This run uses the ASAP7 PDK with modified .lib files. The gates' delay, capacitance and power values were changed, so the results differ from those of the original ASAP7. The other PDK files (.lef, .gds, wire RC) are unchanged.

[src/rtl/inst_enc_pkg.sv]
// Shared types and constants for the instruction encoder: op enum, MIPS
// opcode/funct constants, encoding formats and the loader FSM states.
package inst_enc_pkg;

  typedef enum logic [4:0] {
    OP_ADD, OP_ADDU, OP_SUB, OP_SUBU, OP_AND, OP_OR, OP_XOR, OP_NOR,
    OP_SLT, OP_SLTU, OP_SLL, OP_SRL, OP_SRA, OP_SLLV, OP_SRLV, OP_SRAV,
    OP_JR, OP_ADDI, OP_ADDIU, OP_ANDI, OP_ORI, OP_XORI, OP_LUI, OP_SLTI,
    OP_SLTIU, OP_LW, OP_SW, OP_BEQ, OP_BNE, OP_J, OP_JAL
  } op_e;

  localparam logic [5:0] OPC_SPECIAL = 6'h00;
  localparam logic [5:0] OPC_ADDI    = 6'h08;
  localparam logic [5:0] OPC_ADDIU   = 6'h09;
  localparam logic [5:0] OPC_ANDI    = 6'h0C;
  localparam logic [5:0] OPC_ORI     = 6'h0D;
  localparam logic [5:0] OPC_XORI    = 6'h0E;
  localparam logic [5:0] OPC_LUI     = 6'h0F;
  localparam logic [5:0] OPC_SLTI    = 6'h0A;
  localparam logic [5:0] OPC_SLTIU   = 6'h0B;
  localparam logic [5:0] OPC_LW      = 6'h23;
  localparam logic [5:0] OPC_SW      = 6'h2B;
  localparam logic [5:0] OPC_BEQ     = 6'h04;
  localparam logic [5:0] OPC_BNE     = 6'h05;
  localparam logic [5:0] OPC_J       = 6'h02;
  localparam logic [5:0] OPC_JAL     = 6'h03;

  localparam logic [5:0] FN_ADD  = 6'h20;
  localparam logic [5:0] FN_ADDU = 6'h21;
  localparam logic [5:0] FN_SUB  = 6'h22;
  localparam logic [5:0] FN_SUBU = 6'h23;
  localparam logic [5:0] FN_AND  = 6'h24;
  localparam logic [5:0] FN_OR   = 6'h25;
  localparam logic [5:0] FN_XOR  = 6'h26;
  localparam logic [5:0] FN_NOR  = 6'h27;
  localparam logic [5:0] FN_SLT  = 6'h2A;
  localparam logic [5:0] FN_SLTU = 6'h2B;
  localparam logic [5:0] FN_SLL  = 6'h00;
  localparam logic [5:0] FN_SRL  = 6'h02;
  localparam logic [5:0] FN_SRA  = 6'h03;
  localparam logic [5:0] FN_SLLV = 6'h04;
  localparam logic [5:0] FN_SRLV = 6'h06;
  localparam logic [5:0] FN_SRAV = 6'h07;
  localparam logic [5:0] FN_JR   = 6'h08;

  typedef enum logic [2:0] {
    FMT_R, FMT_SHIFT, FMT_JR, FMT_I, FMT_LUI, FMT_J, FMT_BAD
  } fmt_e;

  typedef enum logic [1:0] {
    ST_IDLE, ST_RUN, ST_DONE
  } state_e;

  function automatic logic op_is_legal(input logic [4:0] op);
    return op <= 5'(OP_JAL);
  endfunction

endpackage

[src/rtl/inst_enc_word.sv]
// Combinational field-to-word MIPS encoder. Illegal ops encode to all-ones
// when INST_ENCODER_ILLEGAL_TRAP_EN is defined, otherwise to a NOP.
module inst_enc_word
  import inst_enc_pkg::*;
(
  input  logic [4:0]  op,
  input  logic [4:0]  rs,
  input  logic [4:0]  rt,
  input  logic [4:0]  rd,
  input  logic [4:0]  shamt,
  input  logic [15:0] imm,
  input  logic [25:0] jimm,
  output logic [31:0] word
);

`ifdef INST_ENCODER_ILLEGAL_TRAP_EN
  localparam logic [31:0] ILLEGAL_WORD = '1;
`else
  localparam logic [31:0] ILLEGAL_WORD = '0;
`endif

  fmt_e       fmt;
  logic [5:0] code;

  always_comb begin
    fmt  = FMT_BAD;
    code = '0;
    case (op)
      OP_ADD:   begin fmt = FMT_R;     code = FN_ADD;   end
      OP_ADDU:  begin fmt = FMT_R;     code = FN_ADDU;  end
      OP_SUB:   begin fmt = FMT_R;     code = FN_SUB;   end
      OP_SUBU:  begin fmt = FMT_R;     code = FN_SUBU;  end
      OP_AND:   begin fmt = FMT_R;     code = FN_AND;   end
      OP_OR:    begin fmt = FMT_R;     code = FN_OR;    end
      OP_XOR:   begin fmt = FMT_R;     code = FN_XOR;   end
      OP_NOR:   begin fmt = FMT_R;     code = FN_NOR;   end
      OP_SLT:   begin fmt = FMT_R;     code = FN_SLT;   end
      OP_SLTU:  begin fmt = FMT_R;     code = FN_SLTU;  end
      OP_SLL:   begin fmt = FMT_SHIFT; code = FN_SLL;   end
      OP_SRL:   begin fmt = FMT_SHIFT; code = FN_SRL;   end
      OP_SRA:   begin fmt = FMT_SHIFT; code = FN_SRA;   end
      OP_SLLV:  begin fmt = FMT_R;     code = FN_SLLV;  end
      OP_SRLV:  begin fmt = FMT_R;     code = FN_SRLV;  end
      OP_SRAV:  begin fmt = FMT_R;     code = FN_SRAV;  end
      OP_JR:    begin fmt = FMT_JR;    code = FN_JR;    end
      OP_ADDI:  begin fmt = FMT_I;     code = OPC_ADDI;  end
      OP_ADDIU: begin fmt = FMT_I;     code = OPC_ADDIU; end
      OP_ANDI:  begin fmt = FMT_I;     code = OPC_ANDI;  end
      OP_ORI:   begin fmt = FMT_I;     code = OPC_ORI;   end
      OP_XORI:  begin fmt = FMT_I;     code = OPC_XORI;  end
      OP_LUI:   begin fmt = FMT_LUI;   code = OPC_LUI;   end
      OP_SLTI:  begin fmt = FMT_I;     code = OPC_SLTI;  end
      OP_SLTIU: begin fmt = FMT_I;     code = OPC_SLTIU; end
      OP_LW:    begin fmt = FMT_I;     code = OPC_LW;    end
      OP_SW:    begin fmt = FMT_I;     code = OPC_SW;    end
      OP_BEQ:   begin fmt = FMT_I;     code = OPC_BEQ;   end
      OP_BNE:   begin fmt = FMT_I;     code = OPC_BNE;   end
      OP_J:     begin fmt = FMT_J;     code = OPC_J;     end
      OP_JAL:   begin fmt = FMT_J;     code = OPC_JAL;   end
      default:  begin fmt = FMT_BAD;   code = '0;        end
    endcase
  end

  // R-type ALU and variable shifts share one layout with shamt forced to zero.
  always_comb begin
    word = ILLEGAL_WORD;
    case (fmt)
      FMT_R:     word = {OPC_SPECIAL, rs, rt, rd, 5'b0, code};
      FMT_SHIFT: word = {OPC_SPECIAL, 5'b0, rt, rd, shamt, code};
      FMT_JR:    word = {OPC_SPECIAL, rs, 15'b0, code};
      FMT_I:     word = {code, rs, rt, imm};
      FMT_LUI:   word = {code, 5'b0, rt, imm};
      FMT_J:     word = {code, jimm};
      default:   word = ILLEGAL_WORD;
    endcase
  end

endmodule

[src/rtl/inst_encoder.sv]
// Streams field-level requests into encoded MIPS words written sequentially
// to IMEM through a small skid buffer. Optional: INST_ENCODER_ILLEGAL_TRAP_EN.
module inst_encoder
  import inst_enc_pkg::*;
#(
  parameter int unsigned ADDR_W    = 10,
  parameter int unsigned LEN_W     = 10,
  parameter int unsigned BUF_DEPTH = 2
) (
  input  logic              clk,
  input  logic              rst_n,
  input  logic              start,
  input  logic [ADDR_W-1:0] base_addr,
  input  logic [LEN_W-1:0]  prog_len,
  input  logic              in_valid,
  output logic              in_ready,
  input  logic [4:0]        in_op,
  input  logic [4:0]        in_rs,
  input  logic [4:0]        in_rt,
  input  logic [4:0]        in_rd,
  input  logic [4:0]        in_shamt,
  input  logic [15:0]       in_imm,
  input  logic [25:0]       in_jimm,
  output logic              imem_we,
  output logic [ADDR_W-1:0] imem_addr,
  output logic [31:0]       imem_wdata,
  input  logic              imem_ready,
  output logic              busy,
  output logic              done,
  output logic              err
);

  localparam int unsigned PTR_W = (BUF_DEPTH > 2) ? 2 : 1;
  localparam int unsigned CNT_W = PTR_W + 1;
  localparam logic [CNT_W-1:0] FULL_CNT = CNT_W'(BUF_DEPTH);

  state_e            state, state_nxt;
  logic [ADDR_W-1:0] addr_cnt;
  logic [LEN_W-1:0]  remaining;
  logic [LEN_W-1:0]  accepted_cnt;
  logic [LEN_W-1:0]  len_q;
  logic [31:0]       mem [BUF_DEPTH];
  logic [PTR_W-1:0]  wr_ptr, rd_ptr;
  logic [CNT_W-1:0]  occ;
  logic [31:0]       enc_word;
  logic              push, pop, last_write, session_start;

  inst_enc_word u_word (
    .op    (in_op),
    .rs    (in_rs),
    .rt    (in_rt),
    .rd    (in_rd),
    .shamt (in_shamt),
    .imm   (in_imm),
    .jimm  (in_jimm),
    .word  (enc_word)
  );

  always_comb begin
    session_start = (state == ST_IDLE) && start;
    in_ready      = (state == ST_RUN) && (occ != FULL_CNT) && (accepted_cnt != len_q);
    push          = in_valid && in_ready;
    imem_we       = (occ != '0);
    pop           = imem_we && imem_ready;
    last_write    = pop && (remaining == LEN_W'(1));
    imem_addr     = addr_cnt;
    imem_wdata    = imem_we ? mem[rd_ptr] : '0;
    busy          = (state != ST_IDLE);
    done          = (state == ST_DONE);
  end

  always_comb begin
    state_nxt = state;
    case (state)
      ST_IDLE: if (start) state_nxt = (prog_len == '0) ? ST_DONE : ST_RUN;
      ST_RUN:  if (last_write) state_nxt = ST_DONE;
      ST_DONE: state_nxt = ST_IDLE;
      default: state_nxt = ST_IDLE;
    endcase
  end

  always_ff @(posedge clk) begin
    if (!rst_n) state <= ST_IDLE;
    else        state <= state_nxt;
  end

  always_ff @(posedge clk) begin
    if (!rst_n) begin
      addr_cnt     <= '0;
      remaining    <= '0;
      accepted_cnt <= '0;
      len_q        <= '0;
      wr_ptr       <= '0;
      rd_ptr       <= '0;
      occ          <= '0;
    end else begin
      if (session_start) begin
        addr_cnt     <= base_addr;
        remaining    <= prog_len;
        len_q        <= prog_len;
        accepted_cnt <= '0;
      end
      if (push) begin
        wr_ptr       <= wr_ptr + PTR_W'(1);
        accepted_cnt <= accepted_cnt + LEN_W'(1);
      end
      if (pop) begin
        rd_ptr    <= rd_ptr + PTR_W'(1);
        addr_cnt  <= addr_cnt + ADDR_W'(1);
        remaining <= remaining - LEN_W'(1);
      end
      case ({push, pop})
        2'b10:   occ <= occ + CNT_W'(1);
        2'b01:   occ <= occ - CNT_W'(1);
        default: occ <= occ;
      endcase
    end
  end

  // Storage needs no reset: occupancy gates every read.
  always_ff @(posedge clk) begin
    if (push) mem[wr_ptr] <= enc_word;
  end

`ifdef INST_ENCODER_ILLEGAL_TRAP_EN
  logic err_q;

  always_ff @(posedge clk) begin
    if (!rst_n)                            err_q <= 1'b0;
    else if (session_start)                err_q <= 1'b0;
    else if (push && !op_is_legal(in_op))  err_q <= 1'b1;
  end

  assign err = err_q;
`else
  assign err = 1'b0;
`endif

endmodule

[config.mk]
export PLATFORM = asap7
export DESIGN_NAME = inst_encoder
export DESIGN_NICKNAME = d
export VERILOG_FILES = /design/src/rtl/inst_enc_pkg.sv /design/src/rtl/inst_enc_word.sv /design/src/rtl/inst_encoder.sv
export SDC_FILE = /design/constraint.sdc
export NUM_CORES = 1
export LEC_CHECK = 0
export BUFFER_PORTS_ARGS = -buffer_cell BUFx3_ASAP7_75t_R
export CELL_PAD_IN_SITES_DETAIL_PLACEMENT = 1
export CELL_PAD_IN_SITES_GLOBAL_PLACEMENT = 1
export CORE_ASPECT_RATIO = 0.75
export CORE_UTILIZATION = 35
export CORNER = TC
export CTS_CLUSTER_DIAMETER = 10
export DETAILED_ROUTE_END_ITERATION = 8
export PLACE_DENSITY = 0.75
export SKIP_CTS_REPAIR_TIMING = 1
export SLEW_MARGIN = 15
export SYNTH_ARGS = -nofsm -noshare
export SYNTH_HDL_FRONTEND = slang
export SYNTH_SLANG_ARGS = --single-unit
export TC_NLDM_LIB_FILES = /design/modified/asap7sc7p5t_AO_RVT_TT_nldm_211120.lib /design/modified/asap7sc7p5t_INVBUF_RVT_TT_nldm_220122.lib /design/modified/asap7sc7p5t_OA_RVT_TT_nldm_211120.lib /design/modified/asap7sc7p5t_SIMPLE_RVT_TT_nldm_211120.lib /design/modified/asap7sc7p5t_SEQ_RVT_TT_nldm_220123.lib
[constraint.sdc]
# times in ps, capacitances in fF
create_clock -name clk -period 260 [get_ports clk]
set_input_delay 0 -clock clk [delete_from_list [all_inputs] [get_ports clk]]
set_output_delay 0 -clock clk [all_outputs]
set_load 0.5 [all_outputs]
[asap7_excerpts/config.mk]
# Some lines of asap7/config.mk
# A value set with ?= is a default, which the design's own settings replace.
export DONT_USE_CELLS          = *x1p*_ASAP7* *xp*_ASAP7*
export DONT_USE_CELLS          += SDF* ICG*
export IO_PLACER_H             ?= M4
export IO_PLACER_V             ?= M5
export PLACE_DENSITY ?= 0.60
export MIN_ROUTING_LAYER       ?= M2
export MIN_CLK_ROUTING_LAYER   ?= M4
export MAX_ROUTING_LAYER       ?= M7
[asap7_excerpts/tech.lef]
# Some lines of asap7/lef/asap7_tech_1x_201209.lef
LAYER M1
  TYPE ROUTING ;
  DIRECTION VERTICAL ;
  PITCH 0.036 ;
  WIDTH 0.018 ;
END M1
LAYER M2
  TYPE ROUTING ;
  DIRECTION HORIZONTAL ;
  WIDTH 0.018 ;
  PITCH 0.045 0.036 ;
END M2
LAYER M3
  TYPE ROUTING ;
  DIRECTION VERTICAL ;
  PITCH 0.036 ;
  WIDTH 0.018 ;
END M3
LAYER M4
  TYPE ROUTING ;
  DIRECTION HORIZONTAL ;
  PITCH 0.048 ;
  WIDTH 0.024 ;
END M4
LAYER M5
  TYPE ROUTING ;
  DIRECTION VERTICAL ;
  PITCH 0.048 ;
  WIDTH 0.024 ;
END M5
LAYER M6
  TYPE ROUTING ;
  DIRECTION HORIZONTAL ;
  PITCH 0.064 ;
  WIDTH 0.032 ;
END M6
LAYER M7
  TYPE ROUTING ;
  DIRECTION VERTICAL ;
  PITCH 0.064 ;
  WIDTH 0.032 ;
  TYPE ROUTING ;
  DIRECTION VERTICAL ;
END M7
# Some lines of asap7/lef/asap7sc7p5t_28_R_1x_220121a.lef
SITE asap7sc7p5t
  CLASS CORE ;
  SIZE 0.054 BY 0.270 ;
END asap7sc7p5t
[asap7_excerpts/setRC.tcl]
# Some lines of asap7/setRC.tcl
# Resistance in kohm and capacitance in fF, per um of wire. Final timing uses extracted values instead.
set_layer_rc -layer M2 -resistance 4.62311E-02 -capacitance 1.84542E-01
set_layer_rc -layer M3 -resistance 3.63251E-02 -capacitance 1.53955E-01
set_layer_rc -layer M4 -resistance 2.03083E-02 -capacitance 1.89434E-01
set_layer_rc -layer M5 -resistance 1.93005E-02 -capacitance 1.71593E-01
set_layer_rc -layer M6 -resistance 1.18619E-02 -capacitance 1.76146E-01
set_layer_rc -layer M7 -resistance 1.25311E-02 -capacitance 1.47030E-01
set_wire_rc -signal -resistance 3.23151E-02 -capacitance 1.73323E-01
set_wire_rc -clock -resistance 5.13971E-02 -capacitance 1.44549E-01
[asap7_excerpts/modified/cells.lib]
/* modified .lib: these are not the original PDK's values */
/* An excerpt, not the whole library; the values are the modified ones that the flow read. It holds,
   for a selection of cell families, the type with the most instances after synthesis of the first
   run. It also covers part of the worst setup path after layout of the first run. Some of that
   path's arcs have their delay table, with only the index points near the path's slews and loads.
   Of an arc's conditions, only those that set its delay on the path are kept. The other tables are
   samples, cut to their first index points. Units and nominal conditions, the same in each file,
   are given once. Other cells, attributes and tables are omitted. */
/* /design/modified/asap7sc7p5t_AO_RVT_TT_nldm_211120.lib (modified) */
library (asap7sc7p5t_AO_RVT_TT_nldm_211120) {
  delay_model : table_lookup;
  capacitive_load_unit (1,ff);
  leakage_power_unit : "1pW";
  time_unit : "1ps";
  voltage_unit : "1V";
  nom_voltage : 0.7;
  lu_table_template (delay_template_7x7_x1) {
    variable_1 : input_net_transition;
    variable_2 : total_output_net_capacitance;
  }
  cell (AO21x1_ASAP7_75t_R) {
    area : 0.08748;
    leakage_power () {
      value : 135.893;
    }
    pin (Y) {
      direction : output;
      function : "(A1 * A2) + (B)";
      max_capacitance : 46.08;
    }
    pin (A1) {
      direction : input;
      capacitance : 0.611627;
    }
    pin (A2) {
      direction : input;
      capacitance : 0.627022;
    }
    pin (B) {
      direction : input;
      capacitance : 0.627811;
    }
  }
  cell (AO31x2_ASAP7_75t_R) {
    area : 0.23328;
    pin (Y) {
      direction : output;
      function : "(A1 * A2 * A3) + (B)";
      max_capacitance : 92.16;
      timing () {
        related_pin : "B";
        timing_sense : positive_unate;
        timing_type : combinational;
        when : "(A1 * A2 * !A3)";
        cell_rise (delay_template_7x7_x1) {
          index_1 ("5, 10, 20, 40");
          index_2 ("2.88, 5.76");
          values ( \
            "31.2478, 38.9344", \
            "32.94, 40.5709", \
            "36.7514, 44.4687", \
            "44.0882, 51.8479" \
          );
        }
      }
    }
    pin (A1) {
      direction : input;
      capacitance : 1.21832;
    }
    pin (A2) {
      direction : input;
      capacitance : 1.13403;
    }
    pin (A3) {
      direction : input;
      capacitance : 1.12272;
    }
    pin (B) {
      direction : input;
      capacitance : 1.00295;
    }
  }
}
/* /design/modified/asap7sc7p5t_INVBUF_RVT_TT_nldm_220122.lib (modified) */
library (asap7sc7p5t_INVBUF_RVT_TT_nldm_211120) {
  lu_table_template (delay_template_7x7_x1) {
    variable_1 : input_net_transition;
    variable_2 : total_output_net_capacitance;
  }
  cell (BUFx2_ASAP7_75t_R) {
    area : 0.0729;
    leakage_power () {
      value : 174.625;
    }
    pin (Y) {
      direction : output;
      function : "A";
      max_capacitance : 92.16;
    }
    pin (A) {
      direction : input;
      capacitance : 0.609078;
    }
  }
  cell (BUFx6f_ASAP7_75t_R) {
    area : 0.1458;
    pin (Y) {
      direction : output;
      function : "A";
      max_capacitance : 184.32;
      timing () {
        related_pin : "A";
        timing_sense : positive_unate;
        timing_type : combinational;
        cell_fall (delay_template_7x7_x1) {
          index_1 ("5, 10, 20");
          index_2 ("2.88, 5.76");
          values ( \
            "16.3315, 18.6474", \
            "18.2164, 20.5343", \
            "21.8982, 24.1833" \
          );
        }
      }
    }
    pin (A) {
      direction : input;
      capacitance : 1.37127;
    }
  }
  cell (INVx1_ASAP7_75t_R) {
    area : 0.04374;
    leakage_power () {
      value : 35.2996;
    }
    pin (Y) {
      direction : output;
      function : "!A";
      max_capacitance : 46.08;
    }
    pin (A) {
      direction : input;
      capacitance : 0.663323;
    }
  }
  cell (INVx4_ASAP7_75t_R) {
    area : 0.08748;
    pin (Y) {
      direction : output;
      function : "!A";
      max_capacitance : 184.32;
      timing () {
        related_pin : "A";
        timing_sense : negative_unate;
        timing_type : combinational;
        cell_fall (delay_template_7x7_x1) {
          index_1 ("20, 40");
          index_2 ("2.88, 5.76");
          values ( \
            "12.1093, 16.3264", \
            "15.8595, 21.7563" \
          );
        }
      }
    }
    pin (A) {
      direction : input;
      capacitance : 2.5;
    }
  }
}
/* /design/modified/asap7sc7p5t_OA_RVT_TT_nldm_211120.lib (modified) */
library (asap7sc7p5t_OA_RVT_TT_nldm_211120) {
  lu_table_template (delay_template_7x7_x1) {
    variable_1 : input_net_transition;
    variable_2 : total_output_net_capacitance;
  }
  power_lut_template (power_template_7x7_x1) {
    variable_1 : input_transition_time;
    variable_2 : total_output_net_capacitance;
  }
  cell (OA21x2_ASAP7_75t_R) {
    area : 0.10206;
    leakage_power () {
      value : 204.495;
    }
    pin (Y) {
      direction : output;
      function : "(A1 * B) + (A2 * B)";
      max_capacitance : 92.16;
      timing () {
        related_pin : "A1";
        timing_sense : positive_unate;
        timing_type : combinational;
        cell_rise (delay_template_7x7_x1) {
          index_1 ("5, 10");
          index_2 ("1.44, 2.88, 5.76");
          values ( \
            "21.8763, 25.7012, 32.3399", \
            "23.4537, 27.276, 33.9065" \
          );
        }
      }
      internal_power () {
        related_pin : "B";
        when : "(!A1 * A2)";
        rise_power (power_template_7x7_x1) {
          index_1 ("5, 10");
          index_2 ("1.44, 2.88");
          values ( \
            "0.156185, 0.163733", \
            "0.152855, 0.160175" \
          );
        }
      }
    }
    pin (A1) {
      direction : input;
      capacitance : 0.515856;
    }
    pin (A2) {
      direction : input;
      capacitance : 0.543949;
    }
    pin (B) {
      direction : input;
      capacitance : 0.532568;
    }
  }
}
/* /design/modified/asap7sc7p5t_SIMPLE_RVT_TT_nldm_211120.lib (modified) */
library (asap7sc7p5t_SIMPLE_RVT_TT_nldm_211120) {
  lu_table_template (delay_template_7x7_x1) {
    variable_1 : input_net_transition;
    variable_2 : total_output_net_capacitance;
  }
  power_lut_template (power_template_7x7_x1) {
    variable_1 : input_transition_time;
    variable_2 : total_output_net_capacitance;
  }
  cell (AND4x1_ASAP7_75t_R) {
    area : 0.10206;
    leakage_power () {
      value : 72.781;
    }
    pin (Y) {
      direction : output;
      function : "(A * B * C * D)";
      max_capacitance : 46.08;
      timing () {
        related_pin : "A";
        timing_sense : positive_unate;
        timing_type : combinational;
        cell_rise (delay_template_7x7_x1) {
          index_1 ("5, 10, 20");
          index_2 ("0.72, 1.44, 2.88");
          values ( \
            "19.0197, 21.9987, 27.04", \
            "19.8348, 22.8394, 27.8435", \
            "21.722, 24.6979, 29.722" \
          );
        }
      }
    }
    pin (A) {
      direction : input;
      capacitance : 0.487588;
    }
    pin (B) {
      direction : input;
      capacitance : 0.453067;
    }
    pin (C) {
      direction : input;
      capacitance : 0.450429;
    }
    pin (D) {
      direction : input;
      capacitance : 0.465579;
    }
  }
  cell (MAJx3_ASAP7_75t_R) {
    area : 0.1458;
    leakage_power () {
      value : 148.681;
    }
    pin (Y) {
      direction : output;
      function : "(A * B) + (A * C) + (B * C)";
      max_capacitance : 92.16;
      timing () {
        related_pin : "A";
        timing_sense : positive_unate;
        timing_type : combinational;
        cell_rise (delay_template_7x7_x1) {
          index_1 ("5, 10");
          index_2 ("1.44, 2.88, 5.76");
          values ( \
            "29.9082, 33.732, 40.0155", \
            "31.7404, 35.5599, 41.8383" \
          );
        }
      }
    }
    pin (A) {
      direction : input;
      capacitance : 0.489555;
    }
    pin (B) {
      direction : input;
      capacitance : 0.925632;
    }
    pin (C) {
      direction : input;
      capacitance : 0.785996;
    }
  }
  cell (NAND2x1_ASAP7_75t_R) {
    area : 0.08748;
    leakage_power () {
      value : 61.1278;
    }
    pin (Y) {
      direction : output;
      function : "(!A) + (!B)";
      max_capacitance : 46.08;
      timing () {
        related_pin : "A";
        timing_sense : negative_unate;
        timing_type : combinational;
        cell_rise (delay_template_7x7_x1) {
          index_1 ("5, 10");
          index_2 ("0.72, 1.44");
          values ( \
            "9.44316, 12.1406", \
            "11.0042, 13.7901" \
          );
        }
      }
      internal_power () {
        related_pin : "B";
        rise_power (power_template_7x7_x1) {
          index_1 ("5, 10");
          index_2 ("0.72, 1.44");
          values ( \
            "0.226857, 0.235881", \
            "0.217932, 0.225003" \
          );
        }
      }
    }
    pin (A) {
      direction : input;
      capacitance : 0.901067;
    }
    pin (B) {
      direction : input;
      capacitance : 0.901201;
    }
  }
  cell (NOR2x1_ASAP7_75t_R) {
    area : 0.08748;
    leakage_power () {
      value : 64.8296;
    }
    pin (Y) {
      direction : output;
      function : "(!A * !B)";
      max_capacitance : 46.08;
      timing () {
        related_pin : "A";
        timing_sense : negative_unate;
        timing_type : combinational;
        cell_rise (delay_template_7x7_x1) {
          index_1 ("5, 10");
          index_2 ("0.72, 1.44");
          values ( \
            "7.97669, 10.388", \
            "9.26898, 11.6994" \
          );
        }
      }
    }
    pin (A) {
      direction : input;
      capacitance : 1.11151;
    }
    pin (B) {
      direction : input;
      capacitance : 1.12907;
    }
  }
  cell (OR2x2_ASAP7_75t_R) {
    area : 0.08748;
    leakage_power () {
      value : 145.68;
    }
    pin (Y) {
      direction : output;
      function : "(A) + (B)";
      max_capacitance : 92.16;
      timing () {
        related_pin : "A";
        timing_sense : positive_unate;
        timing_type : combinational;
        cell_rise (delay_template_7x7_x1) {
          index_1 ("5, 10, 20");
          index_2 ("1.44, 2.88, 5.76");
          values ( \
            "14.5783, 17.2365, 21.9918", \
            "15.9683, 18.6391, 23.3966", \
            "18.6216, 21.2579, 26.0134" \
          );
        }
      }
    }
    pin (A) {
      direction : input;
      capacitance : 0.405374;
    }
    pin (B) {
      direction : input;
      capacitance : 0.416611;
    }
  }
  cell (TIELOx1_ASAP7_75t_R) {
    area : 0.04374;
    leakage_power () {
      value : 1.1258;
    }
    pin (L) {
      direction : output;
      function : "0";
    }
  }
  cell (XNOR2x2_ASAP7_75t_R) {
    area : 0.16038;
    leakage_power () {
      value : 191.595;
    }
    pin (Y) {
      direction : output;
      function : "(A * B) + (!A * !B)";
      max_capacitance : 92.16;
      timing () {
        related_pin : "A";
        timing_sense : positive_unate;
        timing_type : combinational;
        when : "B";
        cell_rise (delay_template_7x7_x1) {
          index_1 ("5, 10, 20");
          index_2 ("1.44, 2.88, 5.76");
          values ( \
            "19.8862, 23.2423, 29.0058", \
            "20.9348, 24.2904, 30.055", \
            "22.9763, 26.3209, 32.064" \
          );
        }
      }
    }
    pin (A) {
      direction : input;
      capacitance : 0.982382;
    }
    pin (B) {
      direction : input;
      capacitance : 0.949751;
    }
  }
}
/* /design/modified/asap7sc7p5t_SEQ_RVT_TT_nldm_220123.lib (modified) */
library (asap7sc7p5t_SEQ_RVT_TT_nldm_220123) {
  lu_table_template (delay_template_7x7) {
    variable_1 : input_net_transition;
    variable_2 : total_output_net_capacitance;
  }
  power_lut_template (passive_power_template_7x1) {
    variable_1 : input_transition_time;
  }
  cell (DFFHQNx1_ASAP7_75t_R) {
    area : 0.2916;
    leakage_power () {
      value : 234.332;
    }
    pin (QN) {
      direction : output;
      function : "IQN";
      max_capacitance : 46.08;
      timing () {
        related_pin : "CLK";
        timing_sense : non_unate;
        timing_type : rising_edge;
        cell_fall (delay_template_7x7) {
          index_1 ("10, 20, 40, 80");
          index_2 ("2.88, 5.76");
          values ( \
            "59.4694, 71.6476", \
            "62.6752, 74.8564", \
            "68.1905, 80.3737", \
            "75.7767, 87.9674" \
          );
        }
      }
    }
    pin (CLK) {
      direction : input;
      capacitance : 0.403526;
      internal_power () {
        when : "(!D * !QN)";
        fall_power (passive_power_template_7x1) {
          index_1 ("5, 10, 20");
          values ( \
            "0.786157, 0.781455, 0.773373" \
          );
        }
      }
    }
    pin (D) {
      direction : input;
      capacitance : 0.474999;
    }
    ff (IQN,IQNN) {
      clocked_on : "CLK";
      next_state : "!D";
    }
  }
}
The following results are with the modified .lib, not the original.
# [The excerpt's cells in the synthesized netlist of the first run]
[synth_cell_usage] cell_type="DFFHQNx1" count=109 area_um2=31.784
[synth_cell_usage] cell_type="NAND2x1" count=95 area_um2=8.311
[synth_cell_usage] cell_type="OA21x2" count=87 area_um2=8.879
[synth_cell_usage] cell_type="BUFx2" count=77 area_um2=5.613
[synth_cell_usage] cell_type="INVx1" count=72 area_um2=3.149
[synth_cell_usage] cell_type="AO21x1" count=29 area_um2=2.537
[synth_cell_usage] cell_type="AND4x1" count=27 area_um2=2.756
[synth_cell_usage] cell_type="OR2x2" count=20 area_um2=1.750
[synth_cell_usage] cell_type="NOR2x1" count=16 area_um2=1.400
[synth_cell_usage] cell_type="XNOR2x2" count=13 area_um2=2.085
[synth_cell_usage] cell_type="BUFx6f" count=5 area_um2=0.729
[synth_cell_usage] cell_type="AO31x2" count=1 area_um2=0.233
[synth_cell_usage] cell_type="MAJx3" count=1 area_um2=0.146
[synth_cell_usage] cell_type="INVx4" count=1 area_um2=0.087
[synth_cell_usage] cell_type="TIELOx1" count=1 area_um2=0.044
[synth_cell_usage] cell_type="other types (25)" count=209 area_um2=23.007
[synth_cell_usage] cell_type="all cells" count=763 area_um2=92.510

# [Slew, load and delay along the final worst setup path of the first run]
# Extracted parasitics: loads include the wires, and delays are computed at the effective capacitance, not at the whole load.
[layout_launch] kind="register to output" launch_clk_at_ps=70.7
[layout_path_arcs] cell_type="DFFHQNx1" arc="CLK to QN" edges="rise to fall" input_wire_delay_ps=0.0 in_slew_ps=31.5 fanout=3 load_cap_fF=3.38 cell_delay_ps=67.9 out_arrival_ps=138.5
[layout_path_arcs] cell_type="INVx2" arc="A to Y" edges="fall to rise" input_wire_delay_ps=0.2 in_slew_ps=38.2 fanout=2 load_cap_fF=2.05 cell_delay_ps=20.7 out_arrival_ps=159.5
[layout_path_arcs] cell_type="AO211x2" arc="A1 to Y" edges="rise to rise" input_wire_delay_ps=0.3 in_slew_ps=24.0 fanout=1 load_cap_fF=1.84 cell_delay_ps=38.9 out_arrival_ps=198.6
[layout_path_arcs] cell_type="AO31x2" arc="B to Y" edges="rise to rise" input_wire_delay_ps=0.4 in_slew_ps=17.6 fanout=2 load_cap_fF=3.82 cell_delay_ps=38.1 out_arrival_ps=237.1
[layout_path_arcs] cell_type="INVx4" arc="A to Y" edges="rise to fall" input_wire_delay_ps=0.6 in_slew_ps=27.5 fanout=4 load_cap_fF=3.70 cell_delay_ps=14.7 out_arrival_ps=252.4
[layout_path_arcs] cell_type="BUFx6f" arc="A to Y" edges="fall to fall" input_wire_delay_ps=0.4 in_slew_ps=16.7 fanout=2 load_cap_fF=2.91 cell_delay_ps=20.7 out_arrival_ps=273.5
[layout_path_arcs] cell_type="BUFx6f" arc="A to Y" edges="fall to fall" input_wire_delay_ps=0.2 in_slew_ps=8.3 fanout=2 load_cap_fF=2.86 cell_delay_ps=17.4 out_arrival_ps=291.1
[layout_path_arcs] cell_type="BUFx6f" arc="A to Y" edges="fall to fall" input_wire_delay_ps=0.7 in_slew_ps=8.6 fanout=1 load_cap_fF=0.61 cell_delay_ps=15.9 out_arrival_ps=307.7
[layout_capture] t_arrival_ps=307.8 required_time_ps=260.0 slack_ps=-47.8

The following results are with the modified .lib, not the original.
==> metrics.txt, run 1 <==
# TYPE chip_impl_metric gauge
chip_impl_metric{name="dpl.cell_count",unit=""} 954
chip_impl_metric{name="syn-instance-count",unit=""} 763
chip_impl_info{name="crit_start",value="occ[1]"} 1
chip_impl_metric{name="postPlaceCellArea",unit="um^2"} 105
chip_impl_metric{name="drc_errors",unit=""} 0
chip_impl_metric{name="global_route.overflow_total",unit=""} 0
chip_impl_metric{name="slowest_delay",unit="ps"} 68
chip_impl_info{name="reg2reg_from",value="occ[1]"} 1
chip_impl_metric{name="post_route_cells_drive_above_1_share",unit="%"} 60.9
chip_impl_info{name="critical_path.endpoint_type",value="output pin"} 1
chip_impl_metric{name="achievable-frequency",unit="GHz"} 3.25
chip_impl_metric{name="cellPowerDensity",unit="nW/um^2"} 17700
chip_impl_metric{name="gp_congestion",unit=""} 0.544
chip_impl_metric{name="final_setup_skew",unit="ps"} 5.66
chip_impl_info{name="worstReg2RegEnd",value="mem[0][22]"} 1
chip_impl_metric{name="crit_fanout",unit=""} 4
chip_impl_metric{name="critical_path_stages",unit=""} 7
chip_impl_metric{name="post-route-period-util",unit="%"} 118
chip_impl_metric{name="yosys.area_share.simple",unit="%"} 24.0
chip_impl_metric{name="fill_cells",unit=""} 1776
chip_impl_metric{name="start_util",unit="%"} 35.9
chip_impl_metric{name="yosys.area_share.xor_xnor",unit="%"} 2.43
chip_impl_metric{name="finish.instance_area",unit="um^2"} 127
chip_impl_info{name="crit_top_cell",value="BUFx6f_ASAP7_75t_R"} 1
chip_impl_metric{name="fp.dieH",unit="um"} 16.1
chip_impl_metric{name="final_period_minus_worst_setup_slack",unit="ps"} 308
chip_impl_info{name="timing_worst_setup_path_type",value="reg2out"} 1
chip_impl_metric{name="dpl.hpwl",unit="mm"} 1.58
chip_impl_metric{name="grt_pass1_vias",unit=""} 6632
chip_impl_metric{name="synth_sequential_area_ratio",unit="%"} 34.4
chip_impl_metric{name="count_of_buffers_from_port_buffering",unit=""} 136
chip_impl_info{name="synth-main-ff-cell",value="DFFHQNx1_ASAP7_75t_R"} 1
chip_impl_metric{name="timing.final.max_slew_violations",unit=""} 0
chip_impl_metric{name="tightestPinTransition",unit="ps"} 90.6
chip_impl_info{name="outcome",value="finished, violations left"} 1
chip_impl_metric{name="cts.sink_count",unit=""} 109
chip_impl_metric{name="synth-seq-cells",unit=""} 109
chip_impl_metric{name="async_flop_share",unit="%"} 0
chip_impl_metric{name="rel_slew_slack",unit="%"} 71.7
chip_impl_info{name="crit_end",value="in_ready"} 1
chip_impl_info{name="cts_root_buf",value="BUFx4_ASAP7_75t_R"} 1
chip_impl_metric{name="cts.reportedPaths.clkPinSlew",unit="ps"} 32
chip_impl_metric{name="fp-row-count",unit=""} 51
chip_impl_metric{name="antenna_cells_inserted",unit=""} 0
chip_impl_metric{name="worstRegToRegCells",unit=""} 8
chip_impl_metric{name="cts_made_buffers",unit=""} 9
chip_impl_metric{name="clock_latency",unit="ps"} 72
chip_impl_info{name="timing.critical_path.slowest_stage_cell",value="DFFHQNx1_ASAP7_75t_R"} 1
chip_impl_metric{name="yosys.cell_types.count",unit=""} 40
chip_impl_metric{name="netlist_area_pre_place",unit="um^2"} 92.5
chip_impl_metric{name="critPathBufInv",unit=""} 5
chip_impl_metric{name="clock_tree.buffer_depth",unit=""} 2
chip_impl_metric{name="vias",unit=""} 8406
chip_impl_metric{name="synth-compound-area-share",unit="%"} 27.2
chip_impl_metric{name="layout.cells.non_filler",unit=""} 1184
chip_impl_metric{name="area_growth",unit="%"} 37.5
chip_impl_metric{name="die_area",unit="um^2"} 334
chip_impl_metric{name="final_util",unit="%"} 49.3
chip_impl_info{name="hp-class",value="in2reg"} 1
chip_impl_info{name="worst_path_dominant_cell_family",value="buffers and inverters"} 1
chip_impl_metric{name="final_nets",unit=""} 1169
chip_impl_metric{name="num_io_pins",unit=""} 139
chip_impl_metric{name="wirelength",unit="mm"} 2.75
chip_impl_metric{name="grt_util_all_layers",unit="%"} 7.67
chip_impl_metric{name="grt_first_pass_wirelength",unit="mm"} 3.33
chip_impl_metric{name="setup_viol",unit=""} 124
chip_impl_metric{name="hold_viol_final",unit=""} 0
chip_impl_metric{name="core_region_area",unit="um^2"} 258
chip_impl_metric{name="detail_route.first_pass.iterations",unit=""} 4
chip_impl_metric{name="largest_net_degree_at_the_start_of_global_routing",unit=""} 63
chip_impl_info{name="cts_tree",value="built"} 1
chip_impl_metric{name="viasPerCell",unit=""} 7.10
chip_impl_info{name="violated_checks",value="setup timing"} 1
chip_impl_info{name="grt_setup_unrepaired",value="yes"} 1
chip_impl_metric{name="wl_per_instance",unit="um"} 2.33
chip_impl_info{name="synth_comb_area_leader",value="compound AO/OA/AOI/OAI gates"} 1
chip_impl_metric{name="drt-initial-drc-count",unit=""} 175
chip_impl_metric{name="maxCapViolations",unit=""} 0
chip_impl_metric{name="critPathRequiredTime",unit="ps"} 260
chip_impl_metric{name="syn_area_per_cell",unit="um^2"} 0.121
chip_impl_metric{name="critical_path_at",unit="ps"} 308
chip_impl_metric{name="final.setup.worst_slack",unit="ps"} -47.8
chip_impl_info{name="setup.worst_path.start_class",value="register"} 1
chip_impl_metric{name="h_tree_depth_reported_by_cts",unit=""} 3
chip_impl_metric{name="timing.reg2reg.setup_slack",unit="ps"} -42
chip_impl_metric{name="warning_count_from_the_yosys_run",unit=""} 1
chip_impl_metric{name="synthesized_area_fraction_occupied_by_adder_cells",unit="%"} 0.158
chip_impl_metric{name="irDropWorstVdd",unit="mV"} 5.70
chip_impl_metric{name="drtAntennaViolNets",unit=""} 0
chip_impl_metric{name="totalNegativeSetupSlack",unit="ps"} -3528
chip_impl_info{name="crit_path_cell_trace",value="INVx2, AO211x2, AO31x2, INVx4, BUFx6f, BUFx6f, BUFx6f"} 1
chip_impl_metric{name="horiz_die_dim",unit="um"} 20.8
chip_impl_metric{name="leakage",unit="uW"} 0.140
## where the power goes
part	internal [uW]	total, uW	switching, uW
sequential	1020	1130	110
combinational	558	847	289
clock	107	277	171
total	1680	2250	570
## registers in the layout, summed over array words and instances (netlist names), named ones only
register	flops
mem	62
accepted_cnt	10
imem_addr	10
len_q	10
remaining	10
occ	2
state	2
rd_ptr	1
wr_ptr	1
## cell usage after synthesis, types with 8 or more instances
cell type / number / area share (%)
AND2x2_ASAP7_75t_R: 23 / 2.2
OA21x2_ASAP7_75t_R: 87 / 9.6
NOR2x1_ASAP7_75t_R: 16 / 1.5
BUFx2_ASAP7_75t_R: 77 / 6.1
NAND2x1_ASAP7_75t_R: 95 / 9.0
AO21x1_ASAP7_75t_R: 29 / 2.7
OR2x2_ASAP7_75t_R: 20 / 1.9
XNOR2x2_ASAP7_75t_R: 13 / 2.3
OR4x1_ASAP7_75t_R: 8 / 0.88
OA211x2_ASAP7_75t_R: 48 / 6.1
INVx1_ASAP7_75t_R: 72 / 3.4
BUFx3_ASAP7_75t_R: 9 / 0.85
OR3x1_ASAP7_75t_R: 20 / 1.9
DFFHQNx1_ASAP7_75t_R: 109 / 34
AOI21x1_ASAP7_75t_R: 9 / 1.1
AO22x1_ASAP7_75t_R: 13 / 1.8
AND4x1_ASAP7_75t_R: 27 / 3.0
AO32x1_ASAP7_75t_R: 16 / 2.0
AND3x1_ASAP7_75t_R: 23 / 2.2
## worst min path at each step
stage	from	slack, ps	cells past startpoint	endpoint
4_1_cts	base_addr[5]	-52	3	imem_addr[5]
3_3_place_gp	base_addr[5]	32	3	imem_addr[5]
2_1_floorplan	base_addr[5]	16	2	imem_addr[5]
5_1_grt	imem_ready	0.2	4	remaining[6]
6_report	imem_ready	5	4	remaining[6]
3_5_place_dp	base_addr[5]	32	3	imem_addr[5]
## kinds of logic after synthesis
family | count (synthesis)
and+or+nand+nor | 243
xor gates and xnor gates | 14
buffers and inverters | 171
AOI/OAI and AO/OA | 224
DFF | 109
other | 1
adders and majority gates | 1
## final cells by class
cell class                      instances  area [um^2]  area share, %
Timing Repair Buffer                  389         34.2           26.9
Clock buffer                           10        0.991          0.780
Tap cell                              102         2.97           2.34
Clock inverter                          6        0.569          0.447
Inverter                               76         3.48           2.74
Sequential cell                       109         31.8           25.0
Multi-Input combinational cell        490         53.1           41.7
Tie cell                                2       0.0875         0.0688
## metrics by stage
stage               hold WS (ps)  worst slack [ps]  total power, uW
finish                      4.91             -47.8             2250
global route               0.236             -60.2             2310
CTS                        -52.3             -58.1             2060
detailed placement          32.3             -12.1             1810
global placement            32.2             -9.64             1800
floorplan                   16.5             -1.01             1680
## cell usage in the layout, fill, tap and decap left out, types with 28 or more instances in the layout
cell,n
BUFx2_ASAP7_75t_R,177
BUFx3_ASAP7_75t_R,177
DFFHQNx1_ASAP7_75t_R,108
OA21x2_ASAP7_75t_R,87
INVx1_ASAP7_75t_R,70
NAND2x1_ASAP7_75t_R,68
OA211x2_ASAP7_75t_R,48
NAND2x2_ASAP7_75t_R,29
AO21x1_ASAP7_75t_R,28
BUFx6f_ASAP7_75t_R,28
## metal layers
metal / part of all wire, % / global-route usage (%) / up-vias / wire length, um
M7: 0 / 0 / - / 0
M6: 0 / 0 / 0 / 0
M5: 4.0 / 3.02 / 0 / 111
M4: 7.3 / 2.24 / 107 / 201
M3: 48 / 13.3 / 417 / 1320
M2: 41 / 19.1 / 4640 / 1120
M1: - / - / 3242 / -
## worst reg2reg max path, stage by stage (launching register included)
cell and delay [ps]:
DFFHQNx1_ASAP7_75t_R 68, INVx2_ASAP7_75t_R 19, AO211x2_ASAP7_75t_R 32, AO31x2_ASAP7_75t_R 32, BUFx3_ASAP7_75t_R 24, OR3x2_ASAP7_75t_R 44, BUFx6f_ASAP7_75t_R 35, NAND2x2_ASAP7_75t_R 14
OA21x2_ASAP7_75t_R 23
(Power assumes the default switching activity.)
==> inputs of run 2 (changes only) <==
--- a/config.mk
+++ b/config.mk
@@ -5,15 +5,16 @@
 export SDC_FILE = /design/constraint.sdc
 export NUM_CORES = 1
 export LEC_CHECK = 0
+export ABC_AREA = 1
 export BUFFER_PORTS_ARGS = -buffer_cell BUFx3_ASAP7_75t_R
 export CELL_PAD_IN_SITES_DETAIL_PLACEMENT = 1
 export CELL_PAD_IN_SITES_GLOBAL_PLACEMENT = 1
 export CORE_ASPECT_RATIO = 0.75
-export CORE_UTILIZATION = 35
+export CORE_UTILIZATION = 23
 export CORNER = TC
 export CTS_CLUSTER_DIAMETER = 10
 export DETAILED_ROUTE_END_ITERATION = 8
-export PLACE_DENSITY = 0.75
+export PLACE_DENSITY = 0.55
 export SKIP_CTS_REPAIR_TIMING = 1
 export SLEW_MARGIN = 15
 export SYNTH_ARGS = -nofsm -noshare
The following results are with the modified .lib, not the original.
==> metrics.txt, run 2 <==
# TYPE chip_impl_metric gauge
chip_impl_metric{name="grt_util_all_layers",unit="%"} 6.20
chip_impl_metric{name="wl_per_instance",unit="um"} 2.23
chip_impl_metric{name="synth_top_area_share",unit="%"} 31.3
chip_impl_metric{name="dp_worst_setup_slack",unit="ps"} -14.1
chip_impl_metric{name="clock_tree.buffer_depth",unit=""} 2
chip_impl_metric{name="antenna_cells_inserted",unit=""} 0
chip_impl_metric{name="post-route-period-util",unit="%"} 99.9
chip_impl_metric{name="start_util",unit="%"} 23.2
chip_impl_metric{name="irDropWorstVdd",unit="mV"} 4.75
chip_impl_metric{name="grt_first_pass_wirelength",unit="mm"} 4.06
chip_impl_metric{name="critical_path_stages",unit=""} 6
chip_impl_metric{name="count_of_buffers_from_port_buffering",unit=""} 136
chip_impl_metric{name="yosys.cell_types.count",unit=""} 34
chip_impl_metric{name="netlist_area_pre_place",unit="um^2"} 101
chip_impl_info{name="mostFrequentLayoutCell",value="BUFx3_ASAP7_75t_R"} 1
chip_impl_metric{name="worstRegToRegCells",unit=""} 9
chip_impl_metric{name="num_io_pins",unit=""} 139
chip_impl_info{name="cts_tree",value="built"} 1
chip_impl_info{name="hp-class",value="in2reg"} 1
chip_impl_metric{name="crit_fanout",unit=""} 7
chip_impl_metric{name="m2_wl",unit="mm"} 1.32
chip_impl_metric{name="leakage",unit="uW"} 0.142
chip_impl_info{name="timing_worst_setup_path_type",value="reg2out"} 1
chip_impl_info{name="worst_path_dominant_cell_family",value="buffers and inverters"} 1
chip_impl_metric{name="timing.final.max_slew_violations",unit=""} 0
chip_impl_metric{name="m3RoutedLength",unit="mm"} 1.33
chip_impl_info{name="synth-main-ff-cell",value="DFFHQNx1_ASAP7_75t_R"} 1
chip_impl_metric{name="viasPerCell",unit=""} 6.38
chip_impl_metric{name="syn_area_per_cell",unit="um^2"} 0.116
chip_impl_metric{name="rel_slew_slack",unit="%"} 65.9
chip_impl_info{name="crit_path_cell_trace",value="BUFx3, AND2x4, INVx8, BUFx6f, OA211x2, BUFx3"} 1
chip_impl_info{name="timing.critical_path.slowest_stage_cell",value="DFFHQNx1_ASAP7_75t_R"} 1
chip_impl_metric{name="fp-row-count",unit=""} 67
chip_impl_metric{name="clock_latency",unit="ps"} 61
chip_impl_info{name="synth.cells.most_frequent",value="143 x NAND2x1_ASAP7_75t_R, 109 x DFFHQNx1_ASAP7_75t_R, 102 x INVx1_ASAP7_75t_R, 86 x OAI21x1_ASAP7_75t_R, 70 x BUFx2_ASAP7_75t_R"} 1
chip_impl_metric{name="timing.hold.worst_path_depth",unit=""} 5
chip_impl_info{name="critical_path.endpoint_type",value="output pin"} 1
chip_impl_metric{name="achievable-frequency",unit="GHz"} 3.85
chip_impl_metric{name="critical_path_at",unit="ps"} 260
chip_impl_metric{name="slowest_delay",unit="ps"} 55
chip_impl_info{name="outcome",value="completed"} 1
chip_impl_metric{name="fill_cells",unit=""} 2569
chip_impl_metric{name="syn-instance-count",unit=""} 875
chip_impl_info{name="crit_top_cell",value="BUFx3_ASAP7_75t_R"} 1
chip_impl_metric{name="final_nets",unit=""} 1270
chip_impl_metric{name="vias",unit=""} 8403
chip_impl_metric{name="horiz_die_dim",unit="um"} 26.3
chip_impl_metric{name="die_area",unit="um^2"} 530
chip_impl_metric{name="drtAntennaViolNets",unit=""} 0
chip_impl_metric{name="gp_congestion",unit=""} 0.577
chip_impl_metric{name="cts.reportedPaths.clkPinSlew",unit="ps"} 21
chip_impl_metric{name="core_region_area",unit="um^2"} 438
chip_impl_metric{name="global_route.overflow_total",unit=""} 0
chip_impl_metric{name="synth-seq-cells",unit=""} 109
chip_impl_info{name="cts_root_buf",value="BUFx8_ASAP7_75t_R"} 1
chip_impl_info{name="setup.worst_path.start_class",value="register"} 1
chip_impl_metric{name="detail_route.first_pass.iterations",unit=""} 4
chip_impl_metric{name="drc_errors",unit=""} 0
chip_impl_metric{name="h_tree_depth_reported_by_cts",unit=""} 3
chip_impl_metric{name="final_period_minus_worst_setup_slack",unit="ps"} 260
chip_impl_metric{name="grt_pass1_vias",unit=""} 7392
chip_impl_metric{name="worst_hold_slack",unit="ps"} 1.35
chip_impl_info{name="top_register",value="mem"} 1
chip_impl_metric{name="critPathRequiredTime",unit="ps"} 260
chip_impl_metric{name="largest_register_ff_count",unit=""} 62
chip_impl_info{name="synth.top_cells.by_area",value="DFFHQNx1_ASAP7_75t_R 31%, NAND2x1_ASAP7_75t_R 12%, OAI21x1_ASAP7_75t_R 9.9%, AND3x1_ASAP7_75t_R 5.3%, BUFx2_ASAP7_75t_R 5.0%"} 1
chip_impl_metric{name="area_growth",unit="%"} 32.5
chip_impl_metric{name="cts.sink_count",unit=""} 109
chip_impl_metric{name="final.setup.worst_slack",unit="ps"} 0.263
chip_impl_metric{name="power.total",unit="uW"} 2590
chip_impl_metric{name="setup_viol",unit=""} 0
chip_impl_metric{name="critPathBufInv",unit=""} 4
chip_impl_metric{name="wirelength",unit="mm"} 2.94
chip_impl_metric{name="dpl.hpwl",unit="mm"} 2.09
chip_impl_metric{name="finish.instance_area",unit="um^2"} 134
chip_impl_metric{name="final_util",unit="%"} 30.7
chip_impl_metric{name="postPlaceCellArea",unit="um^2"} 117
chip_impl_metric{name="drt-initial-drc-count",unit=""} 131
chip_impl_metric{name="async_flop_share",unit="%"} 0
chip_impl_metric{name="maxCapViolations",unit=""} 0
chip_impl_metric{name="largest_net_degree_at_the_start_of_global_routing",unit=""} 63
chip_impl_metric{name="m4_length",unit="um"} 151
chip_impl_metric{name="fp.dieH",unit="um"} 20.2
chip_impl_metric{name="warning_count_from_the_yosys_run",unit=""} 1
chip_impl_metric{name="cellPowerDensity",unit="nW/um^2"} 19300
chip_impl_metric{name="hold_viol_final",unit=""} 0
chip_impl_metric{name="synth_sequential_area_ratio",unit="%"} 31.3
chip_impl_info{name="grt_setup_unrepaired",value="yes"} 1
chip_impl_info{name="synthMostInstantiatedCell",value="NAND2x1_ASAP7_75t_R"} 1
chip_impl_metric{name="final_setup_skew",unit="ps"} 3.85
chip_impl_info{name="most-common-layout-cells",value="199 x BUFx3_ASAP7_75t_R, 158 x BUFx2_ASAP7_75t_R, 140 x NAND2x1_ASAP7_75t_R, 108 x DFFHQNx1_ASAP7_75t_R, 96 x INVx1_ASAP7_75t_R"} 1
chip_impl_metric{name="cts_made_buffers",unit=""} 9
chip_impl_info{name="yosys.area.top_type",value="DFFHQNx1_ASAP7_75t_R"} 1
chip_impl_metric{name="post_route_cells_drive_above_1_share",unit="%"} 48.0
chip_impl_metric{name="tightestPinTransition",unit="ps"} 109
-- run 2: cell families (layout without fill, tap and decap cells) --
| logic type | after synthesis | in the layout | share of synthesized area (%) |
|---|---|---|---|
| DFF | 109 | 109 | 31.3 |
| xor gates and xnor gates | 13 | 13 | 2.06 |
| buffers and inverters | 194 | 501 | 11.9 |
| and+or+nand+nor | 331 | 331 | 30.0 |
| AOI/OAI and AO/OA | 227 | 227 | 24.7 |
| other | 1 | 2 | 0.0431 |
-- run 2: area by class of cell --
cell class                 count  area (um^2)  share of cell area (%)
multi-input combinational    571         58.8                    43.8
timing repair buffer         376         32.5                    24.2
sequential                   109         31.8                    23.6
inverter                     109         5.18                    3.85
tap                          134         3.91                    2.91
clock buffer                  13         1.91                    1.42
clock inverter                 3        0.219                   0.163
tie                            2       0.0875                  0.0651
-- run 2: worst reg2reg max path, stage by stage (launching register included) --
cell and delay, ps:
DFFHQNx1_ASAP7_75t_R 57, XNOR2x2_ASAP7_75t_R 35, AND3x4_ASAP7_75t_R 20, AND2x4_ASAP7_75t_R 15, NAND2x2_ASAP7_75t_R 13, AND3x4_ASAP7_75t_R 27
NAND2x2_ASAP7_75t_R 19, BUFx6f_ASAP7_75t_R 30, NAND2x1_ASAP7_75t_R 12, OA21x2_ASAP7_75t_R 23
-- run 2: path summary, 6_finish.rpt --
kind	slack, ps	from	endpoint
worst max-delay path	0.3	occ[0]	imem_wdata[10]
worst min-delay path	1	in_jimm[2]	mem[0][2]
worst max register to register	0.6	accepted_cnt[7]	mem[1][27]
worst min register to register	50	mem[1][23]	mem[1][23]
-- run 2: power breakdown --
part,switching (uW),internal [uW],total [uW]
registers,93.2,1030,1120
clock network,164,202,366
logic,428,671,1100
total,686,1900,2590
-- run 2: stage by stage --
step / TNS (ps) / cells
CTS: -1003 / 1145
floorplan: -63.8 / 876
finish: 0 / 1317
detailed placement: -431 / 1129
global placement: -380 / 1129
global route: -358 / 1317
-- run 2: routing by layer --
layer | GRT usage [%] | share of wire, % | vias to the layer above
M7 | 0 | 0 | -
M3 | 11.4 | 45 | 311
M1 | - | - | 3415
M2 | 14.9 | 45 | 4555
M4 | 1.93 | 5.1 | 122
M5 | 2.16 | 4.6 | 0
M6 | 0 | 0 | 0
==> inputs of run 3 (changes only) <==
--- a/config.mk
+++ b/config.mk
@@ -5,7 +5,7 @@
 export SDC_FILE = /design/constraint.sdc
 export NUM_CORES = 1
 export LEC_CHECK = 0
-export ABC_AREA = 1
+export ABC_CLOCK_PERIOD_IN_PS = 260
 export BUFFER_PORTS_ARGS = -buffer_cell BUFx3_ASAP7_75t_R
 export CELL_PAD_IN_SITES_DETAIL_PLACEMENT = 1
 export CELL_PAD_IN_SITES_GLOBAL_PLACEMENT = 1
@@ -14,7 +14,7 @@
 export CORNER = TC
 export CTS_CLUSTER_DIAMETER = 10
 export DETAILED_ROUTE_END_ITERATION = 8
-export PLACE_DENSITY = 0.55
+export PLACE_DENSITY = 0.56
 export SKIP_CTS_REPAIR_TIMING = 1
 export SLEW_MARGIN = 15
 export SYNTH_ARGS = -nofsm -noshare
The following results are with the modified .lib, not the original.
==> metrics.txt, run 3 (same netlist as run 1, synthesis figures left out) <==
# TYPE chip_impl_metric gauge
chip_impl_info{name="outcome",value="finished, violations left"} 1
chip_impl_info{name="violated_checks",value="setup timing"} 1
chip_impl_metric{name="power.total",unit="uW"} 2310
chip_impl_metric{name="drtAntennaViolNets",unit=""} 0
chip_impl_metric{name="count_of_buffers_from_port_buffering",unit=""} 136
chip_impl_metric{name="critPathBufInv",unit=""} 3
chip_impl_metric{name="critical_path_at",unit="ps"} 332
chip_impl_info{name="reg2reg_from",value="occ[1]"} 1
chip_impl_metric{name="drt-initial-drc-count",unit=""} 171
chip_impl_metric{name="core_region_area",unit="um^2"} 399
chip_impl_metric{name="postPlaceCellArea",unit="um^2"} 106
chip_impl_metric{name="viasPerCell",unit=""} 6.96
chip_impl_metric{name="horiz_die_dim",unit="um"} 25.2
chip_impl_metric{name="dpl.hpwl",unit="mm"} 1.76
chip_impl_metric{name="cellPowerDensity",unit="nW/um^2"} 19300
chip_impl_metric{name="clock_tree.buffer_depth",unit=""} 2
chip_impl_info{name="critical_path.endpoint_type",value="register"} 1
chip_impl_info{name="holdCritStartpoint",value="base_addr[0]"} 1
chip_impl_metric{name="tightestPinTransition",unit="ps"} 156
chip_impl_metric{name="num_io_pins",unit=""} 139
chip_impl_metric{name="final_util",unit="%"} 30.0
chip_impl_metric{name="fp-row-count",unit=""} 64
chip_impl_info{name="grt_setup_unrepaired",value="yes"} 1
chip_impl_metric{name="irDropWorstVdd",unit="mV"} 5.24
chip_impl_info{name="most-common-layout-cells",value="185 x BUFx3_ASAP7_75t_R, 108 x DFFHQNx1_ASAP7_75t_R, 87 x OA21x2_ASAP7_75t_R, 86 x BUFx2_ASAP7_75t_R, 84 x NAND2x1_ASAP7_75t_R"} 1
chip_impl_metric{name="cts.sink_count",unit=""} 109
chip_impl_metric{name="final_period_minus_worst_setup_slack",unit="ps"} 285
chip_impl_metric{name="slowest_delay",unit="ps"} 57
chip_impl_metric{name="area_growth",unit="%"} 29.6
chip_impl_metric{name="post-route-period-util",unit="%"} 110
chip_impl_info{name="top_register",value="mem"} 1
chip_impl_info{name="crit_start",value="occ[1]"} 1
chip_impl_info{name="mostFrequentLayoutCell",value="BUFx3_ASAP7_75t_R"} 1
chip_impl_metric{name="global_route.overflow_total",unit=""} 0
chip_impl_info{name="cts_root_buf",value="BUFx8_ASAP7_75t_R"} 1
chip_impl_metric{name="achievable-frequency",unit="GHz"} 3.51
chip_impl_metric{name="leakage",unit="uW"} 0.130
chip_impl_metric{name="timing.final.max_slew_violations",unit=""} 0
chip_impl_metric{name="post_route_cells_drive_above_1_share",unit="%"} 55.6
chip_impl_metric{name="start_util",unit="%"} 23.2
chip_impl_metric{name="cts_made_buffers",unit=""} 9
chip_impl_metric{name="vias",unit=""} 7752
chip_impl_metric{name="h_tree_depth_reported_by_cts",unit=""} 3
chip_impl_metric{name="largest_net_degree_at_the_start_of_global_routing",unit=""} 63
chip_impl_metric{name="grt_pass1_vias",unit=""} 6710
chip_impl_metric{name="fp.dieH",unit="um"} 19.4
chip_impl_info{name="timing_worst_setup_path_type",value="reg2reg"} 1
chip_impl_info{name="timing.critical_path.slowest_stage_cell",value="DFFHQNx1_ASAP7_75t_R"} 1
chip_impl_info{name="hp-class",value="in2reg"} 1
chip_impl_info{name="cts_tree",value="built"} 1
chip_impl_metric{name="cts.reportedPaths.clkPinSlew",unit="ps"} 22
chip_impl_metric{name="detail_route.first_pass.iterations",unit=""} 4
chip_impl_metric{name="grt_util_all_layers",unit="%"} 5.82
chip_impl_metric{name="layout.cells.non_filler",unit=""} 1113
chip_impl_metric{name="drc_errors",unit=""} 0
chip_impl_metric{name="wirelength",unit="mm"} 2.57
chip_impl_metric{name="fill_cells",unit=""} 2209
chip_impl_metric{name="finish.instance_area",unit="um^2"} 120
chip_impl_info{name="worst_path_dominant_cell_family",value="compound AO/OA/AOI/OAI gates"} 1
chip_impl_metric{name="final_setup_skew",unit="ps"} 5.17
chip_impl_metric{name="final.setup.worst_slack",unit="ps"} -25.1
chip_impl_metric{name="final_nets",unit=""} 1072
chip_impl_metric{name="rel_slew_slack",unit="%"} 51.1
chip_impl_metric{name="critPathRequiredTime",unit="ps"} 307
chip_impl_metric{name="wl_per_instance",unit="um"} 2.31
chip_impl_metric{name="clock_latency",unit="ps"} 61
chip_impl_metric{name="antenna_cells_inserted",unit=""} 0
chip_impl_metric{name="largest_register_ff_count",unit=""} 62
chip_impl_metric{name="crit_fanout",unit=""} 15
chip_impl_metric{name="die_area",unit="um^2"} 487
chip_impl_metric{name="setup_viol",unit=""} 106
chip_impl_metric{name="dpl.cell_count",unit=""} 990
chip_impl_info{name="setup.worst_path.start_class",value="register"} 1
chip_impl_metric{name="hold_viol_final",unit=""} 0
chip_impl_metric{name="grt_first_pass_wirelength",unit="mm"} 3.58
chip_impl_info{name="crit_path_cell_trace",value="BUFx3, INVx3, AO211x2, AO31x2, OR3x2, BUFx6f, NAND2x1, OA21x2"} 1
chip_impl_metric{name="gp_congestion",unit=""} 0.533
chip_impl_metric{name="maxCapViolations",unit=""} 0
## run 3: cell count changes in the layout (fill, tap and decap cells not counted), sizes merged, moves of 33 or more
cell   previous run  this run
AND3             63        23
BUF             389       310
INV             112        79
NAND2           146        95
NOR2             53        16
OA21             46        87
OAI21            86         4
## run 3: power breakdown
group | total (uW) | switching [uW] | internal, uW
sequential | 1120 | 97.1 | 1020
combinational | 792 | 271 | 521
clock | 401 | 163 | 238
## run 3: final timing paths
| path | end | slack [ps] | cells past startpoint |
|---|---|---|---|
| setup / recovery | mem[0][14] | -25 | 8 |
| hold / removal | imem_addr[0] | 2 | 5 |
| setup reg to reg | mem[0][14] | -25 | 8 |
| hold reg to reg | mem[0][27] | 56 | 1 |
## run 3: per-layer routing
metal	GRT usage [%]	wire length, um
M7	0	0
M6	0	0
M5	2.21	128
M4	1.58	132
M3	10.8	1160
M2	13.9	1150
## run 3: stage by stage
| stage | TNS (ps) | setup WS (ps) | hold slack, ps |
|---|---|---|---|
| final | -1635 | -25.1 | 2.21 |
| after global placement | -225 | -8.18 | 32.4 |
| after global routing | -2664 | -35.2 | 0.0997 |
| after detailed placement | -435 | -13.3 | 32.4 |
| after CTS | -2729 | -74.8 | -35.9 |
| after floorplan | -27.9 | -1.01 | 16.5 |
## run 3: layout make-up
| type | instances | area (um^2) | area share [%] |
|---|---|---|---|
| multi-input cells | 485 | 51.4 | 42.9 |
| flip-flops and latches | 109 | 31.8 | 26.5 |
| repair buffers | 297 | 26.9 | 22.5 |
| well taps | 128 | 3.73 | 3.11 |
| inverters | 76 | 3.53 | 2.94 |
| clock buffers | 13 | 2.17 | 1.81 |
| clock inverters | 3 | 0.233 | 0.195 |
| tie cells | 2 | 0.0875 | 0.0729 |
## run 3: worst min-delay path, cell delays in order
cell and delay, ps:
BUFx2_ASAP7_75t_R 16, BUFx3_ASAP7_75t_R 17, INVx1_ASAP7_75t_R 11, OA22x2_ASAP7_75t_R 21, AOI21x1_ASAP7_75t_R 10
